[config.mk]
export PLATFORM = ihp-sg13g2
export DESIGN_NAME = program_counter
export DESIGN_NICKNAME = d
export VERILOG_FILES = /design/src/rtl/pio_pkg.sv /design/src/rtl/delay_counter.sv /design/src/rtl/program_counter.sv
export SDC_FILE = /design/constraint.sdc
export NUM_CORES = 1
export LEC_CHECK = 0
export ABC_AREA = 1
export CORE_AREA = 17 17 80 83
export CTS_CLUSTER_SIZE = 4
export DETAILED_ROUTE_END_ITERATION = 8
export DIE_AREA = 0 0 97 100
export DONT_BUFFER_PORTS = 1
export PLACE_DENSITY = 0.66
export SYNTH_ARGS = -nofsm -noshare
export SYNTH_HDL_FRONTEND = slang
export SYNTH_HIERARCHICAL = 1
export SYNTH_SLANG_ARGS = --single-unit
[constraint.sdc]
create_clock -name clk -period 2.53 [get_ports clk]
set_input_delay 0.253 -clock clk [delete_from_list [all_inputs] [get_ports clk]]
set_output_delay 0.253 -clock clk [all_outputs]
set_load 0.005 [all_outputs]
[src/rtl/pio_pkg.sv]
// rtl/pio_pkg.sv - shared types and constants for the PIO program counter
package pio_pkg;

  localparam int PC_W            = 5;
  localparam int DLY_W           = 5;
  localparam int WRAP_TOP_LSB    = 12;
  localparam int WRAP_BOTTOM_LSB = 7;

  typedef enum logic [1:0] {
    ST_DISABLED = 2'd0,
    ST_EXEC     = 2'd1,
    ST_DELAY    = 2'd2
`ifdef PIO_PC_BREAKPOINT_EN
    ,
    ST_HALT     = 2'd3
`endif
  } pcState_t;

endpackage

[src/rtl/delay_counter.sv]
// rtl/delay_counter.sv - per-instruction delay down-counter with freeze
module delay_counter
  import pio_pkg::*;
#(
  parameter int DLY_W = pio_pkg::DLY_W
) (
  input  logic             clk,
  input  logic             reset,
  input  logic             clear,
  input  logic             freeze,
  input  logic             load,
  input  logic [DLY_W-1:0] loadValue,
  input  logic             decrement,
  output logic [DLY_W-1:0] count,
  output logic             done,
  output logic             busy
);

  // Clear wins over freeze so a restart always drops any pending delay.
  always_ff @(posedge clk) begin
    if (reset || clear) begin
      count <= '0;
    end else if (freeze) begin
      count <= count;
    end else if (load) begin
      count <= loadValue;
    end else if (decrement && (count != '0)) begin
      count <= count - DLY_W'(1);
    end
  end

  assign done = (count == DLY_W'(1));
  assign busy = (count != '0);

endmodule

[src/rtl/program_counter.sv]
// rtl/program_counter.sv - PIO instruction sequencer (optional breakpoint via PIO_PC_BREAKPOINT_EN)
module program_counter
  import pio_pkg::*;
#(
  parameter int PC_W  = pio_pkg::PC_W,
  parameter int DLY_W = pio_pkg::DLY_W
) (
  input  logic             clk,
  input  logic             reset,
  input  logic             in_smEnable,
  input  logic             in_restart,
  input  logic [31:0]      in_smExecCtrl,
  input  logic             in_stall,
  input  logic             in_jmpEnable,
  input  logic [PC_W-1:0]  in_jmpAddr,
  input  logic [DLY_W-1:0] in_delay,
`ifdef PIO_PC_BREAKPOINT_EN
  input  logic             in_bpEnable,
  input  logic [PC_W-1:0]  in_bpAddr,
  input  logic             in_bpResume,
  output logic             out_bpHit,
`endif
  output logic [PC_W-1:0]  out_pc,
  output logic             out_issue,
  output logic             out_delayActive
);

  pcState_t        state;
  logic [PC_W-1:0] pcQ;
  logic [PC_W-1:0] wrapTop;
  logic [PC_W-1:0] wrapBottom;
  logic [PC_W-1:0] nextPc;
  logic [DLY_W-1:0] delayCount;
  logic            delayDone;
  logic            delayBusy;
  logic            delayLoad;
  logic            unusedCtrl;

  assign wrapTop    = in_smExecCtrl[WRAP_TOP_LSB +: PC_W];
  assign wrapBottom = in_smExecCtrl[WRAP_BOTTOM_LSB +: PC_W];
  assign unusedCtrl = ^{in_smExecCtrl[31:WRAP_TOP_LSB+PC_W], in_smExecCtrl[WRAP_BOTTOM_LSB-1:0], delayCount};

  // Redirect priority: taken jump, then wrap, then sequential.
  always_comb begin
    nextPc = pcQ + PC_W'(1);
    if (in_jmpEnable) begin
      nextPc = in_jmpAddr;
    end else if (pcQ == wrapTop) begin
      nextPc = wrapBottom;
    end
  end

  assign delayLoad = (state == ST_EXEC) && !in_stall && (in_delay != '0);

  delay_counter #(.DLY_W(DLY_W)) u_delayCounter (
    .clk       (clk),
    .reset     (reset),
    .clear     (in_restart),
    .freeze    (!in_smEnable),
    .load      (delayLoad),
    .loadValue (in_delay),
    .decrement (state == ST_DELAY),
    .count     (delayCount),
    .done      (delayDone),
    .busy      (delayBusy)
  );

  // State entered whenever EXEC would be entered with a given pc (breakpoint may divert to HALT).
  pcState_t entryPc;
  pcState_t entryNext;
  pcState_t entryBottom;
`ifdef PIO_PC_BREAKPOINT_EN
  assign entryPc     = (in_bpEnable && (pcQ == in_bpAddr))        ? ST_HALT : ST_EXEC;
  assign entryNext   = (in_bpEnable && (nextPc == in_bpAddr))     ? ST_HALT : ST_EXEC;
  assign entryBottom = (in_bpEnable && (wrapBottom == in_bpAddr)) ? ST_HALT : ST_EXEC;
`else
  assign entryPc     = ST_EXEC;
  assign entryNext   = ST_EXEC;
  assign entryBottom = ST_EXEC;
`endif

  // Sequencer FSM and program counter: restart, then disable, then per-state behaviour.
  always_ff @(posedge clk) begin
    if (reset) begin
      state <= ST_DISABLED;
      pcQ   <= '0;
    end else if (in_restart) begin
      pcQ   <= wrapBottom;
      state <= in_smEnable ? entryBottom : ST_DISABLED;
    end else if (!in_smEnable) begin
      state <= ST_DISABLED;
    end else begin
      case (state)
        ST_DISABLED: state <= delayBusy ? ST_DELAY : entryPc;
        ST_EXEC: begin
          if (!in_stall) begin
            pcQ   <= nextPc;
            state <= (in_delay != '0) ? ST_DELAY : entryNext;
          end
        end
        ST_DELAY: begin
          if (delayDone) begin
            state <= entryPc;
          end
        end
`ifdef PIO_PC_BREAKPOINT_EN
        ST_HALT: begin
          if (in_bpResume) begin
            state <= ST_EXEC;
          end
        end
`endif
        default: state <= ST_DISABLED;
      endcase
    end
  end

  assign out_pc          = pcQ;
  assign out_issue       = (state == ST_EXEC);
  assign out_delayActive = (state == ST_DELAY);
`ifdef PIO_PC_BREAKPOINT_EN
  assign out_bpHit       = (state == ST_HALT);
`endif

endmodule

==> flow_summary.yaml <==
outcome:
  status: "finished clean"
synthesis:
  synth_top_cell_area_share_pct: 31.6
  netlist_area_mm2: 0.00186
  yosysWarnings: 4
  synth_cell_types: 20
  ys_ff_latch: 12
  ys_seq_area_share_pct: 31.6
  synth_compound_area_share_pct: 12.8
  synth_comb_area_leader: "simple AND/OR/NAND/NOR gates"
  syn_area_per_cell_um2: 11.4
  yosysTopAreaCell: "dfrbpq_1"
  synth-simple-area-share_pct: 42.9
  netlist_top_cells_area: "dfrbpq_1 32%, nand2_1 17%, nor2_1 6.6%"
  synth-xor-area-share_pct: 5.45
  postSynthCellCount: 163
  synthMuxAreaShare_pct: 0
die:
  coreArea_mm2: 0.00377
  die_area_mm2: 0.00970
  io_pins: 55
  nWellTaps: 0
  initial_utilization_pct: 49.4
  die_width_um: 97
  die_height_um: 100
  rows: 16
min_path:
  holdCritPathClass: "in -> reg"
  hold_depth: 1
final_layout:
  final_nets: 226
  drive_gt1_share_pct: 11.4
  fill_cells: 237
  final_common_cell: "nand2_1"
  n_antenna_cell: 0
  final_cell_mix: "43 x nand2_1, 21 x inv_1, 17 x nor2_1, 13 x nand3_1"
  syn2layout_area_growth_pct: 5.36
drt:
  vias_per_cell: 5.48
  routed.top_layer: "Metal4"
  route.metal3.wl_um: 1580
  dr_total_vias: 964
  drt_first_pass_iters: 4
  wl_um: 3650
  drtIter0Drc: 45
  antenna_left: 0
  wl_per_cell_um: 20.7
  drc_errors: 0
  drt-metal2-wl_um: 2040
  metal4WireLength_um: 28
cts:
  cts_resized: 0
  cts_buffers: 3
  clkSinkCount: 12
  ctsHoldBuffers: 0
  cts.clk_slew.worst_paths_ns: 0.07
  root_buffer: "buf_2"
  clock_latency_ns: 0.16
  postCtsSetupBuffers: 0
  clock_path_buffers: 2
  cts_tree: "built"
  htree_levels: 1
setup_path:
  path_cells: "inv_1 > nor2_2 > nand2_1 > nor2_1 > inv_2 > a21oi_2 > nand2_1 > nor2b_2"
  cp.required_ns: 2.59
  cp_slowest_cell: "nor2_1"
  crit_top_cell: "nand2_1"
  arrival_ns: 1.38
  endpoint_kind: "flop"
  start_kind: "flop"
  crit_fanout: 8
  crit_type: "reg -> reg"
  max_stage_delay_ns: 0.26
  r2r_cells: 8
timing:
  setup_violations: 0
  drv_slew: 0
  relSlewSlack_pct: 87.7
  setup_tns_ns: 0
  clock_skew_ns: 0.00326
  setup_ws_ns: 1.21
  timing.fmax_mhz: 758
  drv_fanout: 0
  min_period_ns: 1.32
  tightestPinTransition_ns: 0.309
  hold_viol_final: 0
  min_period_over_period_pct: 52.2
  rsz0062_at_grt: "false"
global_routing:
  first_global_vias: 1010
  grt_pass1_wl_um: 5860
  grt_use_total_pct: 5.58
  grt_overflow_total: 0
  antenna_found_initial: 0
  grt_max_degree: 9
placed_design:
  io_buffers: 0
  hpwl_um: 3170
  dp_slack_ns: 1.24
  place_congestion: 0.498
power_and_ir_drop:
  leakage_nw: 117
  power.total_uw: 388
  p_per_area_mw_per_mm2: 198
  peakVddDrop_mv: 2.25
run:
  drv_cap: 0
## through the flow
step	util [%]	instance area [um2]	std cells	hold slack, ns
floorplan	-	1940	173	0.306
global placement	51.3	1940	173	0.310
detailed placement	51.3	1940	173	0.311
CTS	52.0	1960	176	0.128
global route	52.0	1960	176	0.109
finish	52.0	1960	176	0.132
## path summary, 6_finish.rpt
| check | from | to | slack [ns] |
|---|---|---|---|
| max | state[0] | u_delayCounter/count[1] | 1.21 |
| min | reset | state[1] | 0.13 |
| max reg2reg | state[0] | u_delayCounter/count[1] | 1.21 |
| min reg2reg | u_delayCounter/count[0] | u_delayCounter/count[0] | 0.39 |
## cell type report
type / instances / area [um2] / share of cell area, %
Multi-Input combinational cell: 127 / 1140 / 58.0
Sequential cell: 12 / 588 / 29.9
Inverter: 22 / 122 / 6.19
Tie cell: 12 / 87.1 / 4.44
Clock buffer: 3 / 27.2 / 1.39
## Yosys cell counts
library cell,n
a21oi_1,12
a21oi_2,1
a22oi_1,3
dfrbpq_1,12
inv_1,21
inv_2,1
nand2_1,43
nand2_2,6
nand2b_1,2
nand3_1,13
nand3b_1,3
nor2_1,17
nor2_2,3
nor2b_2,5
nor3_1,2
o21ai_1,9
or2_2,1
tiehi,2
xnor2_1,5
xor2_1,2
## routing by layer
metal | vias to the layer above | GRT usage [%]
Metal5 | - | 0
Metal4 | 0 | 0
Metal3 | 6 | 8.85
Metal2 | 415 | 14.3
Metal1 | 543 | -
## where the power goes
part,internal [mW],switching (mW)
Clock,0.0237,0.0360
Sequential,0.264,0.00842
Combinational,0.0225,0.0325
Total,0.311,0.0770
## cells by family after synthesis
logic type / count (synthesis)
compound gates: 25
xor+xnor: 7
buf+inv: 22
flops: 12
other cells: 2
simple gates: 95
## sequential cells by signal (all words and copies together), names as in the netlist
name / flops
u_delayCounter/count: 5
out_pc: 5
state: 2
## worst max-delay path, delay by kind of cell (launching register included)
kind	cells	cell delay (ns)
AOI/OAI and AO/OA	1	0.16
buffers and inverters	2	0.21
and+or+nand+nor	5	0.63
DFF	1	0.22
No activity file was read; power rests on OpenSTA's default activity.
